$ cat config.mk
export PLATFORM = asap7
export DESIGN_NAME = decode_stage
export DESIGN_NICKNAME = d
export VERILOG_FILES = /design/src/rtl/decode_stage.sv
export SDC_FILE = /design/constraint.sdc
export NUM_CORES = 1
export LEC_CHECK = 0
export BUFFER_PORTS_ARGS = -buffer_cell BUFx2_ASAP7_75t_R
export CORE_MARGIN = 3
export CORE_UTILIZATION = 50
export CORNER = BC
export CTS_BUF_LIST = BUFx8_ASAP7_75t_R
export CTS_CLUSTER_SIZE = 12
export DETAILED_ROUTE_END_ITERATION = 8
export PLACE_DENSITY_LB_ADDON = 0.15
export SLEW_MARGIN = 25
export SYNTH_ARGS = -nofsm -noshare
export SYNTH_HDL_FRONTEND = slang
export SYNTH_SLANG_ARGS = --single-unit
$ cat constraint.sdc
# times in ps, capacitances in fF
create_clock -name clk -period 428 [get_ports clk]
set_input_delay 64.2 -clock clk [delete_from_list [all_inputs] [get_ports clk]]
set_output_delay 64.2 -clock clk [all_outputs]
set_load 3 [all_outputs]
$ cat src/rtl/decode_stage.sv
// Registered instruction-decode stage: decodes the 14-opcode ISA into a control bundle
// behind a valid/ready handshake, with load-use bubble insertion, flush and illegal-opcode trapping.
module decode_stage #(
  parameter int REG_AW    = 4,
  parameter int PC_W      = 8,
  parameter int CNT_W     = 16,
  parameter int HAZARD_EN = 1,
  localparam int INSN_W   = 4 + 3*REG_AW,
  localparam int IMM_W    = 2*REG_AW
) (
  input  logic              clk,
  input  logic              rst_n,
  input  logic              flush,
  input  logic              in_valid,
  output logic              in_ready,
  input  logic [INSN_W-1:0] in_op,
  input  logic [PC_W-1:0]   in_pc,
  output logic              out_valid,
  input  logic              out_ready,
  output logic [PC_W-1:0]   out_pc,
  output logic [3:0]        alu_op,
  output logic [REG_AW-1:0] dst,
  output logic [REG_AW-1:0] src0,
  output logic [REG_AW-1:0] src1,
  output logic [IMM_W-1:0]  data,
  output logic              reg_we,
  output logic              mem_we,
  output logic              reg0,
  output logic              reg1,
  output logic              jmp,
  output logic              cond,
  output logic              load,
  output logic              link,
  output logic              illegal,
  output logic              illegal_seen,
  output logic [CNT_W-1:0]  stall_cnt
);

  typedef enum logic [3:0] {
    OP_AND  = 4'h0, OP_OR   = 4'h1, OP_ADD  = 4'h2, OP_SUB  = 4'h3,
    OP_CMP  = 4'h4, OP_ADDI = 4'h5, OP_SUBI = 4'h6, OP_CMPI = 4'h7,
    OP_LOAD = 4'h8, OP_STORE = 4'h9, OP_JMP = 4'hA, OP_JMPR = 4'hB,
    OP_JNZ  = 4'hC, OP_LI   = 4'hD
  } opcode_t;

  opcode_t           opc;
  logic [REG_AW-1:0] f2, f1, f0;

  assign opc = opcode_t'(in_op[INSN_W-1 -: 4]);
  assign f2  = in_op[3*REG_AW-1 : 2*REG_AW];
  assign f1  = in_op[2*REG_AW-1 : REG_AW];
  assign f0  = in_op[REG_AW-1 : 0];

  logic [REG_AW-1:0] d_dst, d_src0, d_src1;
  logic [IMM_W-1:0]  d_data;
  logic              d_reg_we, d_mem_we, d_reg0, d_reg1;
  logic              d_jmp, d_cond, d_load, d_link, d_illegal;

  // Decode the incoming instruction; anything not driven for an opcode stays zero.
  always_comb begin
    d_dst     = '0;
    d_src0    = '0;
    d_src1    = '0;
    d_data    = '0;
    d_reg_we  = 1'b0;
    d_mem_we  = 1'b0;
    d_reg0    = 1'b0;
    d_reg1    = 1'b0;
    d_jmp     = 1'b0;
    d_cond    = 1'b0;
    d_load    = 1'b0;
    d_link    = 1'b0;
    d_illegal = 1'b0;
    case (opc)
      OP_AND, OP_OR, OP_ADD, OP_SUB, OP_CMP: begin
        d_src1 = f2;
        d_src0 = f1;
        d_reg1 = 1'b1;
        d_reg0 = 1'b1;
        if (opc != OP_CMP) begin
          d_dst    = f0;
          d_reg_we = 1'b1;
        end
      end
      OP_ADDI, OP_SUBI, OP_CMPI: begin
        d_src1 = f2;
        d_data = {f1, f0};
        d_reg1 = 1'b1;
        if (opc != OP_CMPI) begin
          d_dst    = f2;
          d_reg_we = 1'b1;
        end
      end
      OP_LOAD: begin
        d_src1   = f2;
        d_dst    = f0;
        d_data   = {{REG_AW{1'b0}}, f1};
        d_reg_we = 1'b1;
        d_reg1   = 1'b1;
        d_load   = 1'b1;
      end
      OP_STORE: begin
        d_src1   = f2;
        d_src0   = f1;
        d_data   = {{REG_AW{1'b0}}, f0};
        d_mem_we = 1'b1;
        d_reg1   = 1'b1;
      end
      OP_JMP: begin
        d_dst    = f0;
        d_data   = {f2, f1};
        d_reg_we = 1'b1;
        d_jmp    = 1'b1;
        d_link   = 1'b1;
      end
      OP_JMPR: begin
        d_src1   = f2;
        d_dst    = f0;
        d_data   = {{REG_AW{1'b0}}, f1};
        d_reg_we = 1'b1;
        d_reg1   = 1'b1;
        d_jmp    = 1'b1;
        d_link   = 1'b1;
      end
      OP_JNZ: begin
        d_dst    = f0;
        d_data   = {f2, f1};
        d_reg_we = 1'b1;
        d_link   = 1'b1;
        d_cond   = 1'b1;
      end
      OP_LI: begin
        d_dst    = f0;
        d_data   = {f2, f1};
        d_reg_we = 1'b1;
        d_reg1   = 1'b1;
      end
      default: d_illegal = 1'b1;
    endcase
  end

  // STORE reads its data register through src0 even though reg0 is clear.
  logic reads_held, hazard, advance, take;

  assign reads_held = (d_reg1 && (d_src1 == dst)) ||
                      ((d_reg0 || (opc == OP_STORE)) && (d_src0 == dst));
  assign hazard     = (HAZARD_EN != 0) && out_valid && load && in_valid && reads_held;
  assign advance    = !out_valid || out_ready;
  assign in_ready   = !flush && !hazard && advance;
  assign take       = in_valid && in_ready;

  always_ff @(posedge clk or negedge rst_n) begin
    if (!rst_n) begin
      out_valid    <= 1'b0;
      out_pc       <= '0;
      alu_op       <= '0;
      dst          <= '0;
      src0         <= '0;
      src1         <= '0;
      data         <= '0;
      reg_we       <= 1'b0;
      mem_we       <= 1'b0;
      reg0         <= 1'b0;
      reg1         <= 1'b0;
      jmp          <= 1'b0;
      cond         <= 1'b0;
      load         <= 1'b0;
      link         <= 1'b0;
      illegal      <= 1'b0;
      illegal_seen <= 1'b0;
      stall_cnt    <= '0;
    end else begin
      if (flush) begin
        out_valid <= 1'b0;
      end else if (advance) begin
        out_valid <= take;
        if (take) begin
          out_pc  <= in_pc;
          alu_op  <= in_op[INSN_W-1 -: 4];
          dst     <= d_dst;
          src0    <= d_src0;
          src1    <= d_src1;
          data    <= d_data;
          reg_we  <= d_reg_we;
          mem_we  <= d_mem_we;
          reg0    <= d_reg0;
          reg1    <= d_reg1;
          jmp     <= d_jmp;
          cond    <= d_cond;
          load    <= d_load;
          link    <= d_link;
          illegal <= d_illegal;
        end
      end
      if (take && d_illegal)
        illegal_seen <= 1'b1;
      if (hazard && (stall_cnt != '1))
        stall_cnt <= stall_cnt + CNT_W'(1);
    end
  end

endmodule

# Word-level counts from Yosys, hierarchy flattened
# Index checks and enable logic that the tools add are counted.
# W data, S select, Z words.
# word_totals
ff_bits,59
inputBits,29
out_inout_bits,60
wordCells,87
# classes
add_sub_neg,1
n_eq_ne,18
muxes,19
n_bitwise,1
reduce_logical,30
# op_table
cell,count
$pmux W8 S4,1
$eq A4 B4 Y1 const B,6
$add A16 B1 Y16 const B,1
$eq A4 B3 Y1 const B,4
$mux W4,4
$ne A16 B16 Y1 const B,1
$reduce_or A14 Y1,1
$mux W1,12
$pmux W4 S3,1
$reduce_or A12 Y1,1
$reduce_or A11 Y1,1
$logic_and A1 B1 Y1,10
$reduce_or A5 Y1,2
$reduce_or A3 Y1,3
$eq A4 B2 Y1 const B,2
$eq A4 B4 Y1,2
$ne A4 B3 Y1 const B,2
$reduce_or A6 Y1,1
$eq A4 B1 Y1 const B,1
$logic_not A4 Y1,1
$reduce_or A2 Y1,2
$logic_not A1 Y1,3
$logic_or A1 B1 Y1,3
$pmux W1 S3,1
3 further kinds,3

# Depth between registers and ports, before layout
# Gate-level depths: netlist (run 1).
# depth
ltp_word,13
mapped_depth,9
ltp_nobuf,7

# Worst setup path after synthesis (run 1)
# OpenSTA, ideal clock, no wires.
# synth_timing
kind,in2out
start,in in_op[13]
end,out in_ready
arrival_ps,209.1
required_ps,363.8
setup_slack_ps,154.7
cell_stages,7
path_buffers,1
cell_sequence,BUFx6f INVx5 OR3x1 AND3x1 XNOR2x1 OA31x2 OA21x2
# synth_via
elab_chain_cells,10
elab_cells_between_ends,30
classes_between,eq/ne: 13; mux: 4; reduce/logical: 13
# synth_lines
item,line_no,source
start: declaration,16,"input logic [INSN_W-1:0] in_op,"
$eq A4 B4 Y1 (tied with other cells),"74, 146",
$reduce_or A11 Y1 (no line) (tied with other cells),--,
$mux W4 or $mux W1 (tied branches),74,case (opc)
$eq A4 B4 Y1 (tied with other cells),145,assign reads_held = (d_reg1 && (d_src1 == dst)) ||
"$logic_and A1 B1 Y1, on equally long branches","145, 146",
$logic_or A1 B1 Y1 (*),145,
$logic_and A1 B1 Y1 (*),147,assign hazard = (HAZARD_EN != 0) && out_valid && load && in_valid && reads_held;
$logic_not A1 Y1 (*),149,assign in_ready = !flush && !hazard && advance;
$logic_and A1 B1 Y1 (*) (2 in series),149,
end: declaration,15,"output logic in_ready,"
# Every way passes the cells marked *; elsewhere a longest branch is shown, timed or not.

# Final worst setup path (run 1)
# layout_timing
start,in in_op[15]
end,reg illegal_seen
# layout_via
elab_chain_cells,12
elab_cells_between_ends,36
classes_between,eq/ne: 15; mux: 5; reduce/logical: 16
# layout_lines
item,line_no,source
$eq A4 B4 Y1 (tied with other cells),"74, 146",
$reduce_or A11 Y1 (no line) (tied with other cells),--,
$mux W4 or $mux W1 (tied branches),74,
$eq A4 B4 Y1 (tied with other cells),145,
"$logic_and A1 B1 Y1, on equally long branches","145, 146",
$logic_or A1 B1 Y1,145,
$logic_and A1 B1 Y1,147,
$logic_not A1 Y1,149,
$logic_and A1 B1 Y1 (2 in series),149,
$logic_and A1 B1 Y1,150,assign take = in_valid && in_ready;
$logic_and A1 B1 Y1 (*),195,if (take && d_illegal)
end signal: assignment,170,illegal_seen <= 1'b0;
end signal: assignment,196,illegal_seen <= 1'b1;
end: declaration,35,"output logic illegal_seen,"
# Marks and branches as above.
# A chain may end at the register's enable or synchronous reset.

==> impl.org, run 1 <==
** Clocking
- The tree is rooted in a BUFx8.
- The clock passes through at most 2 buffers.
- Clock buffers created by TritonCTS :: 9
- Number of hold buffers added after cts :: 0
- Clock latency on the worst-skew pair, taken at its later pin, is 39 ps.
- Count of clock tree sinks :: 59
- After clock tree synthesis, the clock-pin slew on the worst setup and hold paths is 11 ps.
- Count of buffers added by post-CTS timing repair for setup :: 0
- After clock tree synthesis, the repair step resized 0 gates.
- TritonCTS built the clock tree.
- The H-tree generated during clock tree synthesis spans 3 levels.

** Global route
- The via count of the first global-routing pass came to 3,446.
- Overflow left after global routing :: 0
- Entering global routing, the biggest net connects 60 pins.
- Across every metal layer, demand over resource in global routing totals 5.74%.
- The first global-routing pass estimated 1.91 mm of wire.

** Synthesis
- Average instance area after synthesis :: 0.140 um2
- The cell area that synthesis handed to floorplanning was 50.8 um2.
- Counting every instance in the synthesized netlist gives 362.
- Async SR Flop Fraction :: 100%
- By area, the combinational part of the netlist is dominated by compound AO/OA/AOI/OAI gates.
- Counting flops and latches in the post-synthesis netlist gives 59.
- For this run, the number of Yosys warnings is 1.
- Most instantiated flip-flop cell in the synthesis netlist :: DFFASRHQNx1
- Synthesized-area fraction occupied by and/or/nand/nor cells :: 18.1%
- Sequential element share of the synthesized area :: 44.0%
- After synthesis, the netlist uses 36 different library cells.
- Summing the areas of all fa, ha and maj instances in the mapped netlist gives 0.258% of the synthesized area.
- After Yosys synthesis, XOR and XNOR cells account for 6.17% of the synthesized area.
- Compound-Gate Fraction of Synth Area :: 21.6%

** Finish
- Area added between synthesis and finish :: 22.9%
- Summing all non-filler instances in the final layout gives an area of 62.4 um2.
- Combined flip-flop and latch cell area :: 22.4 um2
- Area occupied by multi-input gates :: 23.4 um2
- The repair_antennas step left the layout with diodes totalling 0.
- The final layout contains 531 nets.
- The library cells used most frequently in the layout, excluding fill and tap cells, are 88 x BUFx2, 65 x INVx1, 59 x DFFASRHQNx1, 59 x TIEHIx1, 32 x AND3x1.
- The library cell used most frequently in the layout, excluding fill and tap cells, is BUFx2.
- After filler insertion, the fill cell instance count of the layout stands at 532.
- The post-route netlist has 34.9% of its cells at a drive strength greater than 1.

** Routing
- Post-detailed-route DRC marker count :: 0
- Dividing the detail-routed via count by the number of cells gives 6.65.
- Drt initial violations :: 87
- Residual antenna-violating net count after detailed routing :: 0
- Detailed-route via count :: 3,850
- DRT Wirelength :: 1.26 mm
- Wire length per cell after detailed routing :: 2.18 um
- The pre-antenna-repair detailed-routing pass consisted of 4 iterations.

** STA
- Based on the critical path, the design can be clocked at up to 3260 MHz.
- Setup repair after global routing left no endpoint under its margin.
- Headroom to the max-slew limit came out at 37.8%.
- The smallest clock period supported by the final layout is computed as 307 ps.
- Summed over all failing endpoints, the final setup total negative slack is 0 ps.
- Ratio of final minimum period to clock period :: 71.7%
- Final number of max-transition violations :: 0
- Setup violations remaining at the end of the flow were counted as 0.
- For the pin with the worst max-slew slack, the measured transition is 199 ps.
- Worst setup skew after layout :: 1.95 ps
- Count of final hold-check violations :: 0

** Worst setup path
- Setup CP Type :: in2reg
- For the worst setup path, the data arrival time is 331 ps.
- Required @ worst endpoint :: 452 ps
- Capturing element type of the critical path :: register
- STA classifies the critical path startpoint as an input pin.
- Peak fanout along the critical path :: 25

** Run status
- The run finished with clean final reports.

** Pwr
- Leakage Power :: 31.7 nW
- Worst vdd rail ir drop :: 0.00298 V
- Power spread over the standard cell area amounts to 9880 nW/um2.

** Die
- Core Rows :: 36
- The core region is 97.6 um2.
- Die span in y :: 16.1 um
- The die is 16.1 um wide.
- Overall die area :: 259 um2
- 89 I/O pins were placed.
- Initial cell density of the core :: 52.0%

** Placed design
- During placement, the flow inserted port buffers numbering 88.
- Detailed placement finished with a half-perimeter wire length of 979 um.
- Weighted congestion at the end of routability-driven global placement :: 0.521
- Standard cell area after detailed placement :: 60.3 um2

** Flow run
- Max-cap violation count :: 0

** Min path
- The path class of the tightest hold or removal check is in2reg.
-- through the flow --
step           power [W]  hold slack, ps  cells  util (%)  setup WS [ps]
6_report        0.000617            41.6    579      64.0            121
5_1_grt         0.000640            40.3    579      64.0            116
3_5_place_dp    0.000431            45.7    563      61.8           85.6
4_1_cts         0.000622            40.6    579      64.0            122
2_1_floorplan   0.000372            47.3    420         -            155
3_3_place_gp    0.000429            46.1    563      61.8           92.4
-- state kept, by name, indices dropped and copies added (netlist names) --
register	cells
mem_we	1
stall_cnt	16
link	1
cond	1
src0	4
illegal	1
illegal_seen	1
reg0	1
out_pc	8
src1	4
alu_op	4
reg_we	1
out_valid	1
data	8
reg1	1
jmp	1
dst	4
load	1
-- logic make-up after synthesis --
| logic type | Yosys count |
|---|---|
| other cells | 1 |
| flops | 59 |
| compound gates | 97 |
| buf+inv | 88 |
| simple gates | 97 |
| fa+ha+maj | 1 |
| xor+xnor | 19 |
-- metal layers --
| layer | routed length (um) | vias to the layer above | part of all wire, % | track usage [%] |
|---|---|---|---|---|
| M7 | 0 | - | 0 | 0 |
| M6 | 0 | 0 | 0 | 0 |
| M5 | 82 | 0 | 6.5 | 2.78 |
| M4 | 161 | 56 | 13 | 2.87 |
| M3 | 553 | 250 | 44 | 10.3 |
| M2 | 465 | 2110 | 37 | 12.3 |
| M1 | - | 1434 | - | - |
-- path summary, 6_finish.rpt --
path	from	endpoint	slack (ps)	cells past startpoint
worst min register to register	illegal_seen	illegal_seen	48	2
worst min-delay path	in_op[0]	data[0]	42	3
worst max register to register	dst[2]	data[3]	142	7
max in group asynchronous	rst_n	alu_op[0]	325	1
worst max-delay path	in_op[15]	illegal_seen	121	9
min in group asynchronous	rst_n	stall_cnt[7]	63	1
-- worst max-delay path, cell delays in order --
cell and delay, ps:
BUFx2 23, INVx2 19, OR3x1 25, AND3x1 29
XNOR2x2 28, AO31x2 37, NAND2x1 50, BUFx6f 30
AO21x1 16
-- synthesized netlist by cell type (6+ instances only) --
master | count | area, um2
AOI22x1 | 12 | 1.75
OA21x2 | 11 | 1.12
OR2x2 | 9 | 0.787
OR3x1 | 13 | 1.14
AND3x1 | 32 | 2.80
OR4x1 | 10 | 1.02
DFFASRHQNx1 | 59 | 22.4
XNOR2x1 | 6 | 1.05
AO21x1 | 27 | 2.36
INVx1 | 64 | 2.80
XNOR2x2 | 9 | 1.44
AND2x2 | 10 | 0.875
BUFx2 | 13 | 0.948
OA211x2 | 19 | 2.22
AOI21x1 | 23 | 2.68
-- where the power goes --
part,internal [W],switching (W)
clock,0.000110,0.0000813
combinational,0.0000872,0.000121
sequential,0.000197,0.0000204
total,0.000394,0.000223
-- final cells by class --
class                   count  share of cell area (%)
clock buffers              10                    2.80
tie cells                  59                    4.13
multi-input cells         214                    37.5
inverters                  67                    4.83
clock inverters             6                   0.607
repair buffers             92                    10.9
well taps                  72                    3.36
flip-flops and latches     59                    35.8
Power figures use the tool's default switching activity.
==> run 2, diff against run 1 <==
==> constraint.sdc (replaced) <==
# times in ps, capacitances in fF
create_clock -name clk -period 260 [get_ports clk]
set_input_delay 39 -clock clk [delete_from_list [all_inputs] [get_ports clk]]
set_output_delay 39 -clock clk [all_outputs]
set_load 3 [all_outputs]
==> run 2 against run 1 <==
Net effect:
- clock-buffer cell count did not move
- global-route usage increased by 0.23 points
- utilization up 2.2 points
- via count increased by 2.3%
- final cell count is 4.0% higher
- largest cell class unchanged
- largest power group is now combinational logic
==> impl.org, run 2 (synthesis results as in run 1) <==
** Run status
- The flow ran to the end, and the final reports show no timing, DRC or antenna violations.

** Pwr
- PD cells :: 16,000 nW/um2
- Switching portion of total power :: 35.4%
- The share of total power dissipated in combinational logic is 36.5%.
- Cell internal power was estimated by the tool at 0.000669 W.
- Share of power burned in the clock network :: 29.5%
- The completed layout was analyzed and its total power is 0.00104 W.
- Power dissipated by switching net loads :: 0.000367 W
- Worst vdd rail ir drop :: 0.00463 V
- For this design the static power due to leakage is 34.2 nW.
- Flop pwr share :: 34.0%

** Global route
- Overflow left after global routing :: 0
- Global routing consumed, on the M3 layer, 11.2% of the routing resources.
- Pin count of the biggest net entering global routing :: 60
- Global routing used 5.97% of the available tracks across all layers.
- For this run, global-route usage on M2 was measured as 12.1%.
- Most heavily used metal layer in global routing :: M2
- The first global-routing pass estimated 1.99 mm of wire.
- Routing usage on M4 :: 3.44%
- Vias in the first global route :: 3,657

** Finish
- Leaving out fill and tap cells, the most frequent cell in the layout is BUFx2.
- Area added between synthesis and finish :: 27.1%
- Top Registers :: stall_cnt (16), data (8), out_pc (8)
- Largest register by flop count :: stall_cnt
- For this run, the share of the core covered by cells in the final layout is 66.1%.
- 0 antenna diodes ended up in the layout.
- The register with the most flip-flops in the layout has 16 of them.
- Count of placed standard cells in the final layout, fillers left out :: 602
- Final nets :: 556
- Share of final-layout standard cells stronger than drive strength 1 :: 38.1%
- Counting the fill cells in the layout gives 554.
- In the layout the commonest cells are 88 x BUFx2, 64 x INVx1, 59 x DFFASRHQNx1, 59 x TIEHIx1, 32 x AND3x1.

** STA
- The number of pins with negative max-slew slack in the final report is 0.
- Count of final hold-check violations :: 0
- Hold slack :: 16.3 ps
- Headroom to the max-slew limit :: 38.7%
- Slew at the pin closest to its max-slew limit :: 196 ps
- Setup violations remaining at the end of the flow were counted as 0.
- Ratio of final minimum period to clock period :: 97.8%
- For the final database, setup skew stands at 1.92 ps.
- Fmax :: 3930 MHz
- Min Tclk post-route :: 254 ps

** Routing
- Drt initial violations :: 83
- Drt via density :: 6.54
- DRT Wirelength :: 1.30 mm
- The final route contains 3,939 vias.
- Residual antenna-violating net count after detailed routing :: 0
- Wire length per cell after detailed routing :: 2.16 um
- Detailed-routing iteration count for the pre-antenna-repair pass :: 4
- Post-detailed-route DRC marker count :: 0

** Worst setup path
- The setup path with the least slack is of type reg2out.
- Cell with the largest stage delay on the worst path :: DFFASRHQNx1
- Worst R2R Setup Slack :: 10 ps
- FF-to-FF path depth :: 7
- Buf/Inv on CP :: 2
- CP Data Arrival Time :: 215 ps
- End of the worst register-to-register path :: stall_cnt[2]
- Capturing element type of the critical path :: primary output
- Worst path cell trace :: INVx2 -> AO21x1 -> AO22x2 -> OR3x1 -> OA31x2 -> OA21x2 -> BUFx2
- In this design, the stage delay of the slowest critical-path cell is 49 ps.
- Peak fanout along the critical path :: 3
- Launching element of the worst setup path :: dst[0]
- Launching element type of the critical path :: register
- The cell family contributing the most delay on the critical path is compound AO/OA/AOI/OAI gates.
- The worst register-to-register path begins at stall_cnt[4].
- Critical path depth in cells :: 7
- Required @ worst endpoint :: 221 ps
- In this run the worst setup path terminates at in_ready.

** Die
- The die is 16.1 um tall.
- Core region area :: 97.6 um2
- The initialized floorplan defines 36 standard-cell rows.
- Initial cell density of the core :: 52.0%
- Measured along the x axis, the die boundary spans 16.1 um.
- Overall die area :: 259 um2
- 89 I/O pins were placed.

** Clocking
- Count of clock tree sinks :: 59
- The later pin in the worst-skew pair is clocked with a latency of 39 ps.
- TritonCTS clock tree :: built
- Register clock-pin slew on the reported worst setup and hold paths :: 11 ps
- Number of buffers on the longest clock path :: 2
- Clock H-tree levels :: 3
- Clock buffers created by TritonCTS :: 9
- Cell at the root of the clock tree :: BUFx8

** Min path
- Class of the worst hold path :: in2reg

** Placed design
- After detailed placement, the design holds a cell count of 582.
- At the end of routability-driven placement, the weighted congestion stood at 0.541.
- During placement, the flow inserted port buffers numbering 88.
- The HPWL after detailed placement is 1.03 mm.

** Flow run
- Max-cap violation count :: 0
-- run 2: changes by cell type in the layout (fill, tap and decap cells not counted) --
cell    before  now
AO22x2       0    1
INVx4        1    0
BUFx3        3   27
INVx1       65   64
BUFx6f       1    2
AO22x1       1    0
-- run 2: metrics by stage --
stage               setup WS [ps]  TNS (ps)  area (um2)
detailed placement           5.08         0        62.0
finish                       5.72         0        64.6
global route               -0.159    -0.159        64.6
global placement             8.72         0        62.0
CTS                          1.77         0        64.1
floorplan                    17.9         0        53.3
-- run 2: layout make-up --
| cell class | instances | area [um2] | area share, % |
|---|---|---|---|
| timing repair buffer | 117 | 9.07 | 14.0 |
| multi-input combinational | 214 | 23.4 | 36.3 |
| tap | 72 | 2.10 | 3.25 |
| clock buffer | 10 | 1.75 | 2.71 |
| clock inverter | 4 | 0.233 | 0.361 |
| inverter | 67 | 3.03 | 4.70 |
| sequential | 59 | 22.4 | 34.6 |
| tie | 59 | 2.58 | 4.00 |
-- run 2: power groups by stage --
stage	Clock (W)	Combinational, W	Sequential, W
finish	0.000306	0.000378	0.000352
floorplan	0	0.000256	0.000356
global placement	0	0.000364	0.000357
CTS	0.000307	0.000370	0.000354
detailed placement	0	0.000366	0.000358
global route	0.000319	0.000398	0.000354
-- run 2: metal layers --
| metal | wire length, um | part of all wire (%) |
|---|---|---|
| M7 | 0 | 0 |
| M6 | 0 | 0 |
| M5 | 77 | 5.9 |
| M4 | 167 | 13 |
| M3 | 596 | 46 |
| M2 | 457 | 35 |
-- run 2: how the worst min path moves through the flow --
| stage | depth (start not counted) | slack [ps] | start | end |
|---|---|---|---|---|
| global placement | 2 | 45 | stall_cnt[4] | stall_cnt[4] |
| floorplan | 0 | 22 | rst_n | alu_op[0] |
| finish | 3 | 16 | in_op[3] | data[3] |
| global route | 3 | 15 | in_op[3] | data[3] |
| detailed placement | 2 | 46 | illegal_seen | illegal_seen |
| CTS | 3 | 15 | in_op[0] | data[0] |
-- run 2: worst min-delay path: cells and delay by family --
kind / cells / cell delay, ps
AOI/OAI and AO/OA: 2 / 15
buffers and inverters: 1 / 13
-- run 2: what timing repair did --
item | in CTS | in global routing
setup buffers | 1 | 5
setup endpoints to repair | 1 | 2
pin swaps | 0 | 1
hold buffers | 0 | 0
gates resized for setup | 1 | 1
gates cloned | 0 | 0
==> run 3, diff against run 2 <==
--- a/config.mk
+++ b/config.mk
@@ -6,6 +6,7 @@
 export NUM_CORES = 1
 export LEC_CHECK = 0
 export BUFFER_PORTS_ARGS = -buffer_cell BUFx2_ASAP7_75t_R
+export CORE_ASPECT_RATIO = 1.75
 export CORE_MARGIN = 3
 export CORE_UTILIZATION = 50
 export CORNER = BC
==> run 3 against run 2 <==
Net effect:
- combinational power about the same
- sequential power is essentially flat
- utilization grew 0.85 points
- total power up 1.6%
- via count up 0.76%
- critical path depth is the same
- setup slack got worse by 1.5 ps
- worst hold slack got worse by 10 ps
- clock power grew 6%
- register-to-register slack worse by 4 ps
- clock-buffer cell count up 1
- non-clock buffer count increased by 1
- largest power group unchanged
==> impl.org, run 3 (synthesis results as in run 1) <==
** Die
- The core region is 98.0 um2.
- The initial utilization of the core area, before any placement, comes to 51.8%.
- Count of pins on the block boundary :: 89
- Core Rows :: 48
- Die span in y :: 19.3 um
- The die covers 263 um2.
- The die is 13.6 um wide.

** Worst setup path
- The critical path goes through BUFx3 -> XOR2x2 -> AND4x1 -> NAND2x1 -> OA31x2 -> OA21x2 -> BUFx6f.
- The worst setup path is captured at a primary output.
- At the worst endpoint, the arrival time is 217 ps.
- Along the worst path, the maximum fanout reaches 2.
- Cell with the largest stage delay on the worst path :: DFFASRHQNx1
- STA puts the critical path data required time at 221 ps.
- Setup CP Type :: reg2out
- Launching element type of the critical path :: register
- For this run, the slowest stage of the critical path takes 48 ps.

** Finish
- The register with the most flip-flops in the layout has 16 of them.
- Largest register by flop count :: stall_cnt
- Cells with a size suffix above 1 make up 38.0% of the layout.
- The multi-input combinational cells in the finished layout cover a total of 23.4 um2.
- The number of antenna diodes in the final layout is 0.
- The library cell used most frequently in the layout, excluding fill and tap cells, is BUFx2.
- In the final layout, the registers with the most flip-flops are stall_cnt (16), data (8), out_pc (8).
- Final-layout fill cell count :: 592
- Most frequent cells in the layout :: 87 x BUFx2, 65 x INVx1, 59 x DFFASRHQNx1, 59 x TIEHIx1, 32 x AND3x1
- Final nets :: 557
- Area added between synthesis and finish :: 29.2%
- Across the whole layout, storage elements account for 22.4 um2.

** Routing
- Post-detailed-route DRC marker count :: 0
- The first detailed-routing pass took 3 iterations.
- Dividing the detail-routed wire length by the instance count gives 2.14 um.
- Using the TritonRoute via totals, the vias-per-cell ratio works out to 6.32.
- The first routing iteration left 166 violations.
- After detailed routing, the M4 layer carries 167 um of wire.
- Detailed-route via count :: 3,969
- The routed design uses 699 um of M3 wire.
- DRT Wirelength :: 1.34 mm
- For this block, wires on M2 add up to 375 um.
- The detail route stage leaves a number of antenna-violating nets equal to 0.

** STA
- Min Tclk post-route :: 256 ps
- Count of final hold-check violations :: 0
- The tightest hold path in the finished design has a slack of 6.28 ps.
- Fmax :: 3910 MHz
- Setup repair after global routing could not meet its margin everywhere.
- Summed over all failing endpoints, the final setup total negative slack is 0 ps.
- The final critical path takes up 98.4% of the cycle.
- The number of pins with negative max-slew slack in the final report was 0.
- For the pin with the worst max-slew slack, the measured transition is 69.1 ps.
- Setup violations remaining at the end of the flow were counted as 0.
- For the final database, setup skew stands at 2.02 ps.
- Headroom to the max-slew limit :: 78.4%

** Clocking
- Number of hold buffers added after cts :: 0
- The clock passes through at most 2 buffers.
- After clock tree synthesis, the clock-pin slew on the worst setup and hold paths is 11 ps.
- Clock buffers created by TritonCTS :: 9
- Count of clock tree sinks :: 59
- CTS built an H-tree with a depth of 3.
- Clock insertion delay at the later pin of the skew report :: 40 ps
- TritonCTS clock tree :: built
- Clock tree synthesis selected as its root buffer the cell BUFx8.

** Global route
- Global-route wire length before repair :: 2.01 mm
- Most heavily used metal layer in global routing :: M3
- For this run, the total global-route usage over all layers was measured as 6.11%.
- In the global route stage, M2 resource usage came out at 9.83%.
- For this run, global-route usage on M4 was measured as 3.39%.
- Overflow left after global routing :: 0
- The via count of the first global-routing pass was 3,815.
- Global routing used 13.4% of the available M3 tracks.
- Entering global routing, the biggest net connects 42 pins.

** Placed design
- Port Buffers :: 88
- The wire-length estimate of the detail-placed layout is 1.08 mm.
- At the end of routability-driven placement, the weighted congestion stood at 0.561.

** Pwr
- Leakage Power :: 34.2 nW
- Dividing total power by cell area gives a power density of 16,000 nW/um2.
- Worst vdd rail ir drop :: 0.00401 V

** Flow run
- Max-cap violations in this run came to 0.

** Min path
- The worst hold path belongs to the class in2async.

** Run status
- Result of the run :: finished, final reports clean
run 3: area by class of cell:
type | instances | share of cell area, %
Timing Repair Buffer | 118 | 14.1
Tie cell | 59 | 3.93
Clock inverter | 4 | 0.333
Multi-Input combinational cell | 214 | 35.7
Inverter | 67 | 4.62
Sequential cell | 59 | 34.1
Clock buffer | 11 | 2.93
Tap cell | 96 | 4.26
run 3: where the power goes:
group          switching (W)  internal (W)
Sequential         0.0000294      0.000323
Combinational       0.000211      0.000165
Clock               0.000128      0.000195
run 3: final timing paths:
kind	start	endpoint	slack [ps]	depth (start not counted)
setup / recovery	dst[0]	in_ready	4	7
hold / removal	rst_n	out_pc[1]	6	1
setup reg to reg	stall_cnt[2]	stall_cnt[2]	6	7
hold reg to reg	stall_cnt[4]	stall_cnt[4]	47	2
max in group asynchronous	rst_n	stall_cnt[2]	189	2
min in group clk	in_op[0]	data[0]	16	3
run 3: through the flow:
stage / utilization, % / area, um2 / std cells / worst slack, ps / power, W
after floorplan: - / 53.3 / 420 / 17.9 / 0.000613
after global placement: 64.3 / 63.0 / 608 / 8.72 / 0.000724
after detailed placement: 64.3 / 63.0 / 608 / 5.56 / 0.000727
after CTS: 66.8 / 65.4 / 626 / 1.61 / 0.00105
after global routing: 67.0 / 65.6 / 628 / -2.39 / 0.00109
final: 67.0 / 65.6 / 628 / 4.20 / 0.00105
run 3: what timing repair did:
item	CTS	global route
endpoints found under the setup margin	1	3
setup buffers	3	2
pin swaps	1	1
resized for setup	2	1
run 3: worst max-delay path: cells and delay by family (launching register included):
kind | cells | cell delay (ps)
simple gates | 2 | 31
xor+xnor | 1 | 23
flops | 1 | 48
compound gates | 2 | 40
buf+inv | 2 | 33
run 3: routing by layer:
layer	share of wire (%)	up-vias
M2	28	2186
M4	12	68
M7	0	-
M3	52	230
M5	7.4	0
M6	0	0
M1	-	1485
